$ cat config.mk
export PLATFORM = asap7
export DESIGN_NAME = rr_arbiter16_flat
export DESIGN_NICKNAME = d
export VERILOG_FILES = /design/src/rtl/rr_arbiter16_pkg.sv /design/src/rtl/rr_arbiter16_if.sv /design/src/rtl/rr_arbiter16_pick.sv /design/src/rtl/rr_arbiter16.sv /design/src/flat_wrapper.sv
export SDC_FILE = /design/constraint.sdc
export NUM_CORES = 1
export LEC_CHECK = 0
export BUFFER_PORTS_ARGS = -buffer_cell BUFx4_ASAP7_75t_R
export CORE_ASPECT_RATIO = 0.75
export CORE_MARGIN = 0.5
export CORE_UTILIZATION = 55
export CORNER = BC
export DETAILED_ROUTE_END_ITERATION = 8
export MAX_ROUTING_LAYER = M5
export PLACE_DENSITY = 0.79
export SLEW_MARGIN = 20
export SYNTH_ARGS = -nofsm -noshare
export SYNTH_HDL_FRONTEND = slang
export SYNTH_SLANG_ARGS = --single-unit
$ cat constraint.sdc
# times in ps, capacitances in fF
create_clock -name clk -period 350 [get_ports clk]
set_input_delay 87.5 -clock clk [delete_from_list [all_inputs] [get_ports clk]]
set_output_delay 87.5 -clock clk [all_outputs]
set_load 1 [all_outputs]
$ cat src/rtl/rr_arbiter16_pkg.sv
// Shared definitions for the 16-way round-robin arbiter (package arb_pkg).
// Optional feature macro used elsewhere in this slice: ARB_LOCK_EN.
package arb_pkg;

  localparam int N_REQ = 16;
  localparam int IDX_W = 4;

  typedef enum logic {
    IDLE  = 1'b0,
    GRANT = 1'b1
  } arb_state_t;

  // One-hot decode of a requester index.
  function automatic logic [N_REQ-1:0] idx_to_oh(input logic [IDX_W-1:0] idx);
    logic [N_REQ-1:0] oh;
    oh = '0;
    oh[idx] = 1'b1;
    return oh;
  endfunction

endpackage

$ cat src/rtl/rr_arbiter16_if.sv
// Request/grant bundle between the 16 requesters and rr_arbiter16.
// Macro ARB_LOCK_EN adds the lock signal.
//
// Handshake: req[i] asks for the resource; a grant is held while gnt_vld is
// high (req is not looked at during a grant) and ends on the cycle after the
// granted requester drives done high, or after the watchdog fires (timeout
// pulse). A new grant always follows a one-cycle idle bubble.
interface rr_arbiter16_if
  import arb_pkg::*;
  ();

  logic [N_REQ-1:0] req;
  logic             done;
`ifdef ARB_LOCK_EN
  logic             lock;
`endif
  logic             gnt_vld;
  logic [IDX_W-1:0] gnt_idx;
  logic [N_REQ-1:0] gnt_oh;
  logic             timeout;
  arb_state_t       dbg_state;

  // Requester side.
  modport master (
    output req,
    output done,
`ifdef ARB_LOCK_EN
    output lock,
`endif
    input  gnt_vld,
    input  gnt_idx,
    input  gnt_oh,
    input  timeout,
    input  dbg_state
  );

  // Arbiter side.
  modport slave (
    input  req,
    input  done,
`ifdef ARB_LOCK_EN
    input  lock,
`endif
    output gnt_vld,
    output gnt_idx,
    output gnt_oh,
    output timeout,
    output dbg_state
  );

endinterface

$ cat src/rtl/rr_arbiter16_pick.sv
// rr_pick16: combinational round-robin search. Finds the first set bit of req
// starting at ptr+1 and wrapping modulo 16, so requester ptr is checked last.
module rr_pick16
  import arb_pkg::*;
(
  input  logic [N_REQ-1:0] req,
  input  logic [IDX_W-1:0] ptr,
  output logic [IDX_W-1:0] pick_idx,
  output logic             any
);

  logic [IDX_W-1:0] cand;

  // Walk the 16 positions after ptr; first hit wins.
  always_comb begin
    pick_idx = '0;
    any      = 1'b0;
    cand     = '0;
    for (int i = 0; i < N_REQ; i++) begin
      cand = ptr + IDX_W'(i + 1);
      if (!any && req[cand]) begin
        any      = 1'b1;
        pick_idx = cand;
      end
    end
  end

endmodule

$ cat src/rtl/rr_arbiter16.sv
// rr_arbiter16: 16-requester round-robin arbiter with hold-until-done grants,
// registered index/one-hot grant outputs and a watchdog that revokes a grant
// held for TIMEOUT cycles without done (TIMEOUT = 0 disables it).
// Macro ARB_LOCK_EN: done with lock high keeps the current grant.
module rr_arbiter16
  import arb_pkg::*;
#(
  parameter int TIMEOUT = 64,
  parameter int CNT_W   = 8
) (
  input  logic           clk,
  input  logic           rst_n,
  rr_arbiter16_if.slave  bus
);

  localparam bit               WDOG_EN  = (TIMEOUT > 0);
  localparam logic [CNT_W-1:0] CNT_LAST = CNT_W'((TIMEOUT > 0) ? TIMEOUT - 1 : 0);

  arb_state_t       state_q, state_d;
  logic             gnt_vld_q, gnt_vld_d;
  logic [IDX_W-1:0] gnt_idx_q, gnt_idx_d;
  logic [N_REQ-1:0] gnt_oh_q, gnt_oh_d;
  logic             timeout_q, timeout_d;
  logic [CNT_W-1:0] cnt_q, cnt_d;

  logic [IDX_W-1:0] pick_idx;
  logic             pick_any;
  logic             lock_in;
  logic             expire;

`ifdef ARB_LOCK_EN
  assign lock_in = bus.lock;
`else
  assign lock_in = 1'b0;
`endif

  // gnt_idx doubles as the round-robin pointer, so the last served requester
  // is searched last.
  rr_pick16 u_pick (
    .req      (bus.req),
    .ptr      (gnt_idx_q),
    .pick_idx (pick_idx),
    .any      (pick_any)
  );

  assign expire = WDOG_EN && (cnt_q == CNT_LAST);

  // Next-state, pointer, watchdog and registered-output computation.
  always_comb begin
    state_d   = state_q;
    gnt_idx_d = gnt_idx_q;
    cnt_d     = cnt_q;
    timeout_d = 1'b0;
    case (state_q)
      IDLE: begin
        if (pick_any) begin
          state_d   = GRANT;
          gnt_idx_d = pick_idx;
          cnt_d     = '0;
        end
      end
      GRANT: begin
        if (bus.done) begin
          // done beats a simultaneous watchdog expiry.
          if (lock_in) begin
            cnt_d = '0;
          end else begin
            state_d = IDLE;
          end
        end else if (expire) begin
          state_d   = IDLE;
          timeout_d = 1'b1;
        end else begin
          cnt_d = cnt_q + CNT_W'(1);
        end
      end
      default: begin
        state_d = IDLE;
      end
    endcase
    gnt_vld_d = (state_d == GRANT);
    gnt_oh_d  = gnt_vld_d ? idx_to_oh(gnt_idx_d) : '0;
  end

  // All state and outputs registered; asynchronous active-low reset.
  always_ff @(posedge clk or negedge rst_n) begin
    if (!rst_n) begin
      state_q   <= IDLE;
      gnt_vld_q <= 1'b0;
      gnt_idx_q <= 4'hF;
      gnt_oh_q  <= '0;
      timeout_q <= 1'b0;
      cnt_q     <= '0;
    end else begin
      state_q   <= state_d;
      gnt_vld_q <= gnt_vld_d;
      gnt_idx_q <= gnt_idx_d;
      gnt_oh_q  <= gnt_oh_d;
      timeout_q <= timeout_d;
      cnt_q     <= cnt_d;
    end
  end

  assign bus.gnt_vld   = gnt_vld_q;
  assign bus.gnt_idx   = gnt_idx_q;
  assign bus.gnt_oh    = gnt_oh_q;
  assign bus.timeout   = timeout_q;
  assign bus.dbg_state = state_q;

endmodule

$ cat src/flat_wrapper.sv
// flat-port wrapper written by rule: the top's interface ports become plain ports
module rr_arbiter16_flat import arb_pkg::*;
#(
  parameter int TIMEOUT = 64,
  parameter int CNT_W   = 8
)
  (clk, rst_n, bus_req, bus_done, bus_gnt_vld, bus_gnt_idx, bus_gnt_oh, bus_timeout, bus_dbg_state);
  rr_arbiter16_if bus_i ();
  input  logic clk;
  input  logic rst_n;
  input wire logic [$bits(bus_i.req)-1:0] bus_req;
  input wire logic [$bits(bus_i.done)-1:0] bus_done;
  output wire logic [$bits(bus_i.gnt_vld)-1:0] bus_gnt_vld;
  output wire logic [$bits(bus_i.gnt_idx)-1:0] bus_gnt_idx;
  output wire logic [$bits(bus_i.gnt_oh)-1:0] bus_gnt_oh;
  output wire logic [$bits(bus_i.timeout)-1:0] bus_timeout;
  output wire logic [$bits(bus_i.dbg_state)-1:0] bus_dbg_state;
  assign bus_i.req = bus_req;
  assign bus_i.done = bus_done;
  assign bus_gnt_vld = bus_i.gnt_vld;
  assign bus_gnt_idx = bus_i.gnt_idx;
  assign bus_gnt_oh = bus_i.gnt_oh;
  assign bus_timeout = bus_i.timeout;
  assign bus_dbg_state = bus_i.dbg_state;
  rr_arbiter16 #(.TIMEOUT(TIMEOUT), .CNT_W(CNT_W)) u_core (.clk(clk), .rst_n(rst_n), .bus(bus_i));
endmodule
# [Word level (Yosys, flattened, before mapping)]
# Cells that the tools add are included.
[word_totals] ff_bits=30 in_bits=19 out_inout_bits=23 wordCells=156
[classes] n_addsub=16 order_cmp=18 eq_ne=4 mux=80 bitwise_logic=1 reduce_logical=32
[ops] cell="< comparator 4 x 5 -> 1 bit (second input constant)" n=17
[ops] cell="two-way mux 4 bit" n=18
[ops] cell="binary-select mux 1 bit (select 4 bit)" n=16
[ops] cell="two-way mux 1 bit" n=39
[ops] cell="adder 4 bit (second input constant)" n=8
[ops] cell="two-way mux 8 bit" n=3
[ops] cell="adder 4 x 3 -> 4 bit (second input constant)" n=4
[ops] cell="logical AND 1 bit" n=16
[ops] cell="two-way mux 16 bit" n=1
[ops] cell="case mux 8 bit (2 select lines)" n=1
[ops] cell="zero test 1 bit" n=15
[ops] cell="adder 4 x 2 -> 4 bit (second input constant)" n=2
[ops] cell="adder 8 x 1 -> 8 bit (second input constant)" n=1
[ops] cell="== test 8 x 6 -> 1 bit (second input constant)" n=1
[ops] cell="adder 4 x 1 -> 4 bit (second input constant)" n=1
[ops] cell="demux 1 bit (select 4 bit)" n=1
[ops] cell=">= comparator 4 x 1 -> 1 bit (second input constant)" n=1
[ops] cell="inequality test 2 bit (second input constant)" n=2
[ops] cell="AND reduction 3 bit" n=1
[ops] cell="inequality test 2 x 1 -> 1 bit (second input constant)" n=1
[ops] cell="case mux 1 bit (2 select lines)" n=1
[ops] cell="inverter 1 bit" n=1

# [Depth between registers and ports, before layout]
# Gate-level depths: netlist (run 1).
[logic_depth] ltp_word=56 ltp_mapped=16 depth_no_buf=12

# [Cells and area by module]
# Synthesis (run 1) repeated with hierarchy kept, for this count alone.
[unflattened] hier_cells=477 area_unflattened_um2=56.337
[modules_own_cells] module="rr_pick16" instances=1 cells_per_inst=335 area_each_um2=35.182 seq_area_each_um2=0.000
[modules_own_cells] module="rr_arbiter16" instances=1 cells_per_inst=142 area_each_um2=21.156 seq_area_each_um2=11.372

# [Least setup slack after synthesis (run 1)]
# OpenSTA, ideal clock, no wires.
[synth_timing] path_type="input to register" start="in bus_req[11]" end="reg u_core.gnt_oh_q[12] (netlist: u_core.bus.gnt_oh[12])" setup_time_ps=15.0 arrival_time_ps=351.8 t_required_ps=335.0 setup_slack_ps=-16.7 path_stages=13 n_path_buf=2 path_cell_list="NAND2x1 -> OA211x2 -> OR3x1 -> AND3x4 -> AND4x2 -> AND3x2 -> BUFx6f -> AND4x1 -> OR5x1 -> OA211x2 -> BUFx6f -> OA21x2 -> AND4x2"
[synth_via] elab_chain_len=55 elab_cells_between_ends=104 classes_between="2 x order compare; 71 x mux; 31 x reduce/logical"
[synth_rtl] item="start, declared" line_no="flat_wrapper.sv:11" rtl="input wire logic [$bits(bus_i.req)-1:0] bus_req;"
[synth_rtl] item="binary-select mux 1 bit (select 4 bit)" line_no="rr_arbiter16_pick.sv:21" rtl="if (!any && req[cand]) begin"
[synth_rtl] item="two-way mux 1 bit (implied by the code)" line_no="rr_arbiter16_pick.sv:21"
[synth_rtl] item="two-way mux 1 bit" line_no="rr_arbiter16_pick.sv:21"
[synth_rtl] item="zero test 1 bit" line_no="rr_arbiter16_pick.sv:21"
[synth_rtl] item="logical AND 1 bit" line_no="rr_arbiter16_pick.sv:21"
[synth_rtl] item="two-way mux 1 bit" line_no="rr_arbiter16_pick.sv:21"
[synth_rtl] item="zero test 1 bit" line_no="rr_arbiter16_pick.sv:21"
[synth_rtl] item="logical AND 1 bit" line_no="rr_arbiter16_pick.sv:21"
[synth_rtl] item="[... 40 more ...]"
[synth_rtl] item="two-way mux 4 bit" line_no="rr_arbiter16.sv:56" rtl="if (pick_any) begin"
[synth_rtl] item="two-way mux 4 bit" line_no="rr_arbiter16.sv:54" rtl="case (state_q)"
[synth_rtl] item="< comparator 4 x 5 -> 1 bit (implied by the code) or >= comparator 4 x 1 -> 1 bit (tied branches)" line_no="rr_arbiter16_pkg.sv:17" rtl="oh[idx] = 1'b1;"
[synth_rtl] item="logical AND 1 bit (implied by the code)" line_no="rr_arbiter16_pkg.sv:17"
[synth_rtl] item="two-way mux 1 bit (implied by the code)" line_no="rr_arbiter16_pkg.sv:17"
[synth_rtl] item="demux 1 bit (select 4 bit)" line_no="rr_arbiter16_pkg.sv:17"
[synth_rtl] item="two-way mux 16 bit (*)" line_no="rr_arbiter16.sv:82" rtl="gnt_oh_d = gnt_vld_d ? idx_to_oh(gnt_idx_d) : '0;"
[synth_rtl] item="named net u_core.gnt_oh_d[12]" line_no="rr_arbiter16.sv:22" rtl="logic [N_REQ-1:0] gnt_oh_q, gnt_oh_d;"
[synth_rtl] item="end signal, assigned" line_no="rr_arbiter16.sv:98" rtl="gnt_oh_q <= gnt_oh_d;"
[synth_rtl] item="end, declared" line_no="rr_arbiter16.sv:22"
# The timed path passes the listed nets; every way through them passes the cells marked *. The select of a mux whose other input is x is not followed.
# A chain may end at the register's enable or synchronous reset.

# [Final worst setup path (run 1)]
[layout_timing] start="reg u_core.gnt_idx_q[1] (netlist: u_core.bus.gnt_idx[1])" end="reg u_core.gnt_oh_q[11] (netlist: u_core.bus.gnt_oh[11])"
[layout_via] elab_chain_len=56 elab_cells_between_ends=119 classes_between="15 x add/sub; 2 x order compare; 71 x mux; 31 x reduce/logical"
[layout_rtl] item="start, declared" line_no="rr_arbiter16.sv:21" rtl="logic [IDX_W-1:0] gnt_idx_q, gnt_idx_d;"
[layout_rtl] item="start signal, assigned" line_no="rr_arbiter16.sv:97" rtl="gnt_idx_q <= gnt_idx_d;"
[layout_rtl] item="adder 4 x 1 -> 4 bit" line_no="rr_arbiter16_pick.sv:20" rtl="cand = ptr + IDX_W'(i + 1);"
[layout_rtl] item="binary-select mux 1 bit (select 4 bit)" line_no="rr_arbiter16_pick.sv:21"
[layout_rtl] item="two-way mux 1 bit (implied by the code)" line_no="rr_arbiter16_pick.sv:21"
[layout_rtl] item="two-way mux 1 bit" line_no="rr_arbiter16_pick.sv:21"
[layout_rtl] item="zero test 1 bit" line_no="rr_arbiter16_pick.sv:21"
[layout_rtl] item="logical AND 1 bit" line_no="rr_arbiter16_pick.sv:21"
[layout_rtl] item="two-way mux 1 bit" line_no="rr_arbiter16_pick.sv:21"
[layout_rtl] item="zero test 1 bit" line_no="rr_arbiter16_pick.sv:21"
[layout_rtl] item="[... 41 more ...]"
[layout_rtl] item="two-way mux 4 bit" line_no="rr_arbiter16.sv:56"
[layout_rtl] item="two-way mux 4 bit" line_no="rr_arbiter16.sv:54"
[layout_rtl] item="< comparator 4 x 5 -> 1 bit (implied by the code) or >= comparator 4 x 1 -> 1 bit (tied branches)" line_no="rr_arbiter16_pkg.sv:17"
[layout_rtl] item="logical AND 1 bit (implied by the code)" line_no="rr_arbiter16_pkg.sv:17"
[layout_rtl] item="two-way mux 1 bit (implied by the code)" line_no="rr_arbiter16_pkg.sv:17"
[layout_rtl] item="demux 1 bit (select 4 bit)" line_no="rr_arbiter16_pkg.sv:17"
[layout_rtl] item="two-way mux 16 bit (*)" line_no="rr_arbiter16.sv:82"
[layout_rtl] item="named net u_core.gnt_oh_d[11]" line_no="rr_arbiter16.sv:22"
# Marked as above.

==> flow_summary.yaml, run 1 <==
status:
  status: "complete, but fails checks"
  violations: "negative setup slack"
floorplanning:
  die_h_um: 9.908
  ios: 42
  die_w_um: 12.88
  die_area_um2: 127.6
  num_rows: 32
  initial_core_util: 0.5695
  core_area_um2: 102.2
yosys:
  ys_types: 49
  syn_area_um2: 58.19
  synthCells: 479
  yosys_warnings: 1
  ys_ff_latch: 30
  avgSynthCellArea_um2: 0.1215
  ys_seq_area_frac: 0.1954
  ys.flop_type: "DFFASRHQNx1"
  synthArstFlopShare: 1.000
clock_tree:
  clockBufferDepth: 2
  cts_made_buffers: 5
  clock_latency_ps: 40
  path_clk_slew_ps: 15
  ctsHoldBuffers: 0
  clock_sinks: 30
  cts-htree-levels: 2
  cts_tree: "done"
  cts-root-buf: "BUFx4"
critical_path:
  start_kind: "flop"
  critPathKind: "reg -> reg"
  worstSetupEndpointType: "flop"
  crit_arrival_ps: 416
  required_ps: 377
  worstPathMaxFanout: 8
global_routing:
  grt.total_usage: 0.1990
  grt_max_degree: 31
  overflow: 0
  grt_pass1_wl_mm: 2.457
  first_global_vias: 4979
placed_design:
  dp_hpwl_mm: 1.254
  postPlaceCellArea_um2: 73.31
  gp_congestion: 0.6866
  port_buffers: 41
  dp_slack_ps: -45.67
sta:
  fin_skew_ps: 2.153
  worstMarginPinSlew_ps: 65.20
  slew_viol_final: 0
  report.final.hold_viol_count: 0
  layout_setup_ws_ps: -38.50
  clock.fmax_mhz: 2574
  hold_ws_ps: 41.40
  rsz0062_at_grt: "true"
  final_period_minus_worst_setup_slack_ps: 388.5
  setup_viol: 20
  max-slew-margin-rel: 0.7962
  finalCritPeriodShare: 1.110
cells_and_area:
  fillCellCount: 500
  final_cell_mix: "101 x BUFx3, 48 x BUFx4, 46 x OR3x1"
  layout-drive-gt1-share: 0.5283
  diodes: 0
  syn2layout_area_growth_pct: 31.07
  nets: 671
  layout_commonest_cell: "BUFx3"
  stdcell_area_um2: 76.27
drt:
  drc: 0
  wire_per_inst_um: 2.244
  ant_nets: 0
  num_vias: 5706
  vias_per_cell: 7.958
  routed_wl_mm: 1.609
  drt-initial-drc-count: 222
  firstDrtPassIters: 4
hold_path:
  hold_path_class: "reg -> reg"
flow_run:
  maxCapViolations: 0
==> cell families (layout without fill, tap and decap cells) <==
| family | count (synthesis) | in the layout | synth area share |
|---|---|---|---|
| buffers and inverters | 77 | 220 | 0.09346 |
| AO/OA/AOI/OAI | 132 | 133 | 0.2839 |
| flip-flops | 30 | 30 | 0.1954 |
| AND/OR/NAND/NOR | 226 | 226 | 0.3904 |
| other | 1 | 30 | 0.0007517 |
| XOR/XNOR | 13 | 14 | 0.03608 |
==> final timing paths <==
path	from	endpoint	slack, ps	cells after the start
setup / recovery	u_core.bus.gnt_idx[1]$_DFF_PN1_	u_core.bus.gnt_oh[11]$_DFF_PN0_	-39	13
hold / removal	u_core.cnt_q[5]$_DFFE_PN0P_	u_core.cnt_q[5]$_DFFE_PN0P_	41	1
setup reg to reg	u_core.bus.gnt_idx[1]$_DFF_PN1_	u_core.bus.gnt_oh[11]$_DFF_PN0_	-39	13
hold reg to reg	u_core.cnt_q[5]$_DFFE_PN0P_	u_core.cnt_q[5]$_DFFE_PN0P_	41	1
max in group asynchronous	rst_n	u_core.bus.gnt_idx[0]$_DFF_PN1_	258	1
min in group asynchronous	rst_n	u_core.cnt_q[7]$_DFFE_PN0P_	54	1
==> per-stage QoR <==
stage / setup TNS (ps) / util / instances
6_report: -602.9 / 0.7464 / 717
5_1_grt: -625.3 / 0.7464 / 717
4_1_cts: -439.8 / 0.7392 / 711
3_5_place_dp: -764.0 / 0.7175 / 696
3_3_place_gp: -683.3 / 0.7175 / 696
2_1_floorplan: -207.4 / - / 508
==> synth_stat cells, types with 9 or more instances <==
master       number  area share
AND3x1           21       0.032
INVx1            45       0.034
AO21x1           20       0.030
AND4x1           15       0.026
OA211x2          38       0.076
OR4x1            17       0.030
NAND2x1          41       0.062
XNOR2x2          10       0.028
DFFASRHQNx1      30        0.20
AOI21x1           9       0.018
OA21x2           17       0.030
AND4x2           17       0.034
OR3x1            47       0.071
AND2x2           34       0.051
OAI21x1          10       0.020
==> flip-flops by register name (all words and copies together) (netlist names) <==
| name | count |
|---|---|
| u_core.bus.gnt_oh | 16 |
| u_core.bus.timeout | 1 |
| u_core.bus.gnt_idx | 4 |
| u_core.bus.dbg_state | 1 |
| u_core.cnt_q | 8 |
==> layer usage <==
metal,part of all wire,vias to the layer above,global-route usage,wire length [um]
M4,0.17,34,0.04804,280
M3,0.47,565,0.2972,755
M7,0,-,-,0
M6,0,0,-,0
M1,-,2103,-,-
M5,0.012,0,0.01435,19
M2,0.34,3004,0.3855,554
==> critical path: stages, from the launching register on <==
cell and delay (ps):
DFFASRHQNx1 53, BUFx6f 23, BUFx6f 17, NOR3x2 12, XNOR2x2 30, OR4x2 35
AND3x4 20, AND4x2 21, AND3x4 27, AO221x1 22, OR5x1 29, OA211x2 35
NOR3x2 16, AND4x2 27
==> final cells by class <==
cell class,count,area [um2],area share
Multi-Input combinational cell,373,42.41,0.5561
Timing Repair Buffer,161,15.83,0.2076
Sequential cell,30,11.37,0.1491
Inverter,51,2.435,0.03193
Tap cell,64,1.866,0.02447
Tie cell,30,1.312,0.01721
Clock buffer,8,1.035,0.01357
==> what timing repair did <==
| item | 4_1_cts | 5_1_grt |
|---|---|---|
| resized for setup | 10 | 4 |
| pin swaps | 16 | 16 |
| setup endpoints to repair | 18 | 21 |
| cloned | 5 | 2 |
| setup buffers | 2 | 4 |
Power of run 1 is not shown: default switching activity piles up to over one toggle a cycle in this logic, so the estimate is an artifact.
==> run 2: changes to the inputs <==
- CORE_UTILIZATION: 55 -> 47
- PLACE_DENSITY: 0.79 -> 0.7
==> run 2 against run 1 <==
  * The flow still finishes with violations (negative setup slack)
  * Maximum frequency grew 2.3%
  * Wire length shrank 2.5%
  * Via count shrank 1.8%
  * First-iteration DRC count shrank 33%
  * Non-clock buffer count shrank 4
  * Sequential share of layout area is essentially flat
  * Sequential cell count is the same
  * Register-to-register slack gained 9 ps
  * Worst setup slack gained 8.6 ps
==> flow_summary.yaml, run 2 (synthesis gave the netlist of run 1 again) <==
clock_tree:
  clock_sinks: 30
  cts-htree-levels: 2
  cts_tree: "done"
  clock_latency_ps: 40
  path_clk_slew_ps: 15
  clockBufferDepth: 2
  cts_made_buffers: 5
  cts-root-buf: "BUFx4"
placed_design:
  port_buffers: 41
  gp_congestion: 0.7101
  place_inst: 706
  dp_hpwl_mm: 1.250
drt:
  ant_nets: 0
  drt-initial-drc-count: 149
  num_vias: 5604
  m3_length_um: 709
  wl_m4_um: 256
  routed_wl_mm: 1.569
  wire_per_inst_um: 2.179
  drc: 0
  vias_per_cell: 7.783
  firstDrtPassIters: 4
  wirelength_m2_um: 582
sta:
  worstMarginPinSlew_ps: 80.17
  finalCritPeriodShare: 1.086
  fin_skew_ps: 2.338
  max-slew-margin-rel: 0.7495
  setup_viol: 16
  hold_ws_ps: 40.56
  slew_viol_final: 0
  final_period_minus_worst_setup_slack_ps: 379.9
  clock.fmax_mhz: 2632
  report.final.hold_viol_count: 0
  layout_setup_ws_ps: -29.93
  rsz0062_at_grt: "true"
global_routing:
  first_global_vias: 4818
  overflow: 0
  grt_max_degree: 31
  grt.total_usage: 0.1672
  grt_pass1_wl_mm: 2.394
floorplanning:
  die_h_um: 10.64
  initial_core_util: 0.4811
  die_area_um2: 147.3
  core_area_um2: 120.9
  num_rows: 35
  ios: 42
  die_w_um: 13.85
cells_and_area:
  post-route-util: 0.6288
  layout_commonest_cell: "BUFx3"
  final_cell_mix: "101 x BUFx3, 46 x OR3x1, 46 x BUFx4"
  layout-drive-gt1-share: 0.5231
  largest_reg_flops: 16
  diodes: 0
  nets: 668
  syn2layout_area_growth_pct: 30.69
  final_cells: 720
critical_path:
  r2r_slack_ps: -30
  required_ps: 377
  worstSetupEndpointType: "flop"
  r2r-end: "u_core.bus.gnt_oh[12]$_DFF_PN0_"
  worstPathMaxFanout: 30
  ff2ff_path_depth: 13
  crit-reg2reg-launch: "u_core.bus.gnt_idx[1]$_DFF_PN1_"
  start_kind: "flop"
  critPathKind: "reg -> reg"
  crit_arrival_ps: 407
status:
  status: "complete, but fails checks"
  violations: "negative setup slack"
hold_path:
  hold_path_class: "reg -> reg"
  hold_depth: 1
  hp-start: "u_core.cnt_q[5]$_DFFE_PN0P_"
  hold_end: "u_core.cnt_q[5]$_DFFE_PN0P_"
flow_run:
  maxCapViolations: 0
## run 2: changes by cell type in the layout (fill, tap and decap cells not counted), sizes merged
| cell | change |
|---|---|
| AOI21 | -1 |
| XNOR2 | +2 |
| BUF | -4 |
## run 2: worst max path at each step
stage,startpoint,cells after the start,end,slack [ps]
2_1_floorplan,bus_req[14],13,u_core.bus.gnt_oh[1]$_DFF_PN0_,-15
3_3_place_gp,bus_req[5],12,u_core.bus.gnt_oh[12]$_DFF_PN0_,-38
3_5_place_dp,bus_req[14],12,u_core.bus.gnt_oh[4]$_DFF_PN0_,-40
4_1_cts,u_core.bus.gnt_idx[1]$_DFF_PN1_,13,u_core.bus.gnt_oh[4]$_DFF_PN0_,-22
5_1_grt,u_core.bus.gnt_idx[1]$_DFF_PN1_,14,u_core.bus.gnt_oh[1]$_DFF_PN0_,-34
6_report,u_core.bus.gnt_idx[1]$_DFF_PN1_,13,u_core.bus.gnt_oh[12]$_DFF_PN0_,-30
## run 2: critical path, cell delays in order, from the launching register on
cell and delay, ps:
DFFASRHQNx1 43, BUFx6f 21, BUFx12f 20, NAND2x1 12
OA211x2 27, OA33x2 23, AND3x1 22, AND4x2 33
AND5x2 36, AND3x1 19, OR5x1 17, OA211x2 31
OA21x2 26, AND4x2 26
## run 2: cell type report
cell class | count | area, um2
tap | 70 | 2.041
timing repair buffer | 157 | 15.41
multi-input combinational | 374 | 42.49
clock buffer | 8 | 0.9914
sequential | 30 | 11.37
tie | 30 | 1.312
inverter | 51 | 2.435
fill | 640 | 44.89
## run 2: repair_timing
item | in CTS | in global routing
setup endpoints to repair | 17 | 20
pin swaps | 8 | 2
gates resized for setup | 10 | 2
setup buffers | 2 | 1
hold buffers | 0 | 0
cloned | 2 | 1
## run 2: per-layer routing
layer | share of wire | GRT usage
M7 | 0 | -
M6 | 0 | -
M5 | 0.013 | 0.01158
M4 | 0.16 | 0.04622
M3 | 0.45 | 0.2437
M2 | 0.37 | 0.3253
## run 2: stage by stage
| stage | setup WS, ps | area, um2 | setup TNS, ps |
|---|---|---|---|
| 2_1_floorplan | -15.09 | 59.92 | -207.4 |
| 3_3_place_gp | -38.16 | 73.77 | -617.1 |
| 3_5_place_dp | -39.85 | 73.77 | -650.0 |
| 4_1_cts | -22.24 | 75.76 | -328.7 |
| 5_1_grt | -34.10 | 76.05 | -524.4 |
| 6_report | -29.93 | 76.05 | -441.2 |
Power of run 2 is left out for the same reason.
==> run 3: changes to the inputs <==
- SKIP_CTS_REPAIR_TIMING: unset -> 1
==> run 3 against run 2 <==
  * The flow still finishes with violations (negative setup slack)
  * Sequential share of layout area down 0.060 points
  * Sequential cell count unchanged
  * Global-route usage is 0.24 points lower
  * Clock skew is essentially flat
  * Critical path type unchanged
  * Final area grew 0.40%
  * First-iteration DRC count fell by 2.7%
  * Highest routed layer unchanged
==> flow_summary.yaml, run 3 (synthesis gave the netlist of run 1 again) <==
status:
  status: "complete, but fails checks"
  violations: "negative setup slack"
global_routing:
  overflow: 0
  grt_max_degree: 31
  grt.total_usage: 0.1648
  top_usage_layer: "M2"
  grt_util_m4: 0.04595
  grt_pass1_wl_mm: 2.360
  first_global_vias: 4803
  grt_use_m2: 0.3215
  grtUsagem3: 0.2390
placed_design:
  gp_congestion: 0.7101
  port_buffers: 41
  postPlaceCellArea_um2: 73.77
  dp_hpwl_mm: 1.250
clock_tree:
  clock_latency_ps: 41
  cts_tree: "done"
  clock_sinks: 30
  cts-htree-levels: 2
  cts_made_buffers: 5
  path_clk_slew_ps: 15
  clockBufferDepth: 2
  cts-root-buf: "BUFx4"
cells_and_area:
  diodes: 0
  syn2layout_area_growth_pct: 31.22
  nets: 673
  stdcell_area_um2: 76.36
  final_cell_mix: "106 x BUFx3, 47 x BUFx4, 45 x INVx1, 45 x OR3x1, 38 x OA211x2"
  post-route-util: 0.6313
  layout-drive-gt1-share: 0.5344
  layout_commonest_cell: "BUFx3"
  largest_reg_flops: 16
floorplanning:
  core_area_um2: 120.9
  die_area_um2: 147.3
  die_h_um: 10.64
  num_rows: 35
  die_w_um: 13.85
  initial_core_util: 0.4811
  ios: 42
sta:
  hold_ws_ps: 40.44
  worstMarginPinSlew_ps: 68.58
  layout_setup_ws_ps: -30.87
  finalCritPeriodShare: 1.088
  fin_skew_ps: 2.367
  slew_viol_final: 0
  rsz0062_at_grt: "true"
  fin_setup_tns_ps: -471.2
  clock.fmax_mhz: 2626
  max-slew-margin-rel: 0.7857
  setup_viol: 17
  final_period_minus_worst_setup_slack_ps: 380.9
  report.final.hold_viol_count: 0
critical_path:
  start_kind: "flop"
  crit_arrival_ps: 408
  required_ps: 378
  crit_top_cell: "BUFx6f"
  ff2ff_path_depth: 14
  crit_buf_inv: 3
  slowest_stage: "DFFASRHQNx1"
  worstSetupEndpointType: "flop"
  cp_cell_sequence: "BUFx6f -> BUFx6f -> NAND2x1 -> OA211x2 -> OR3x2 -> AND3x1 -> AO21x2 -> AND5x2 -> AND3x4 -> AND2x2 -> OA21x2 -> AOI21x1 -> BUFx3 -> AND4x2"
  path_delay_family: "simple AND/OR/NAND/NOR gates"
  crit_path_max_incr_delay_ps: 43
  worstPathMaxFanout: 22
  critPathKind: "reg -> reg"
  path_depth: 14
drt:
  wire_per_inst_um: 2.174
  num_vias: 5711
  ant_nets: 0
  vias_per_cell: 7.877
  drc: 0
  firstDrtPassIters: 4
  drt-initial-drc-count: 145
  routed_wl_mm: 1.576
hold_path:
  hold_depth: 1
  hold_path_class: "reg -> reg"
flow_run:
  maxCapViolations: 0
[run 3: final cells by class]
cell class                      count  area (um2)
Inverter                           51       2.420
Fill cell                         633       44.59
Sequential cell                    30       11.37
Clock buffer                        8      0.9914
Tie cell                           30       1.312
Tap cell                           70       2.041
Multi-Input combinational cell    372       42.35
Timing Repair Buffer              163       15.80
Timing Repair inverter              1     0.05832
[run 3: through the flow]
step	setup slack (ps)	std cells
floorplan	-15.09	508
finish	-30.87	725
global route	-36.33	725
global placement	-38.16	706
CTS	-31.25	714
detailed placement	-39.85	706
[run 3: worst register-to-register path, stage delays in order, from the launching register on]
cell,delay [ps]
DFFASRHQNx1,43
BUFx6f,18
BUFx6f,23
NAND2x1,14
OA211x2,33
OR3x2,32
AND3x1,16
AO21x2,27
AND5x2,30
AND3x4,21
AND2x2,15
OA21x2,17
AOI21x1,28
BUFx3,24
AND4x2,24
[run 3: worst paths after layout]
path / slack [ps] / start / endpoint
min in group asynchronous: 54 / rst_n / u_core.cnt_q[7]$_DFFE_PN0P_
max reg2reg: -31 / u_core.bus.gnt_idx[1]$_DFF_PN1_ / u_core.bus.gnt_oh[4]$_DFF_PN0_
max in group asynchronous: 256 / rst_n / u_core.bus.gnt_idx[0]$_DFF_PN1_
min: 40 / u_core.cnt_q[5]$_DFFE_PN0P_ / u_core.cnt_q[5]$_DFFE_PN0P_
max: -31 / u_core.bus.gnt_idx[1]$_DFF_PN1_ / u_core.bus.gnt_oh[4]$_DFF_PN0_
min reg2reg: 40 / u_core.cnt_q[5]$_DFFE_PN0P_ / u_core.cnt_q[5]$_DFFE_PN0P_
[run 3: per-layer routing]
metal,vias to the layer above,part of all wire,routed length [um]
M2,3059,0.37,584
M5,0,0.013,20
M7,-,0,0
M1,2105,-,-
M4,45,0.16,258
M3,502,0.45,713
M6,0,0,0
Power of run 3 is left out for the same reason.
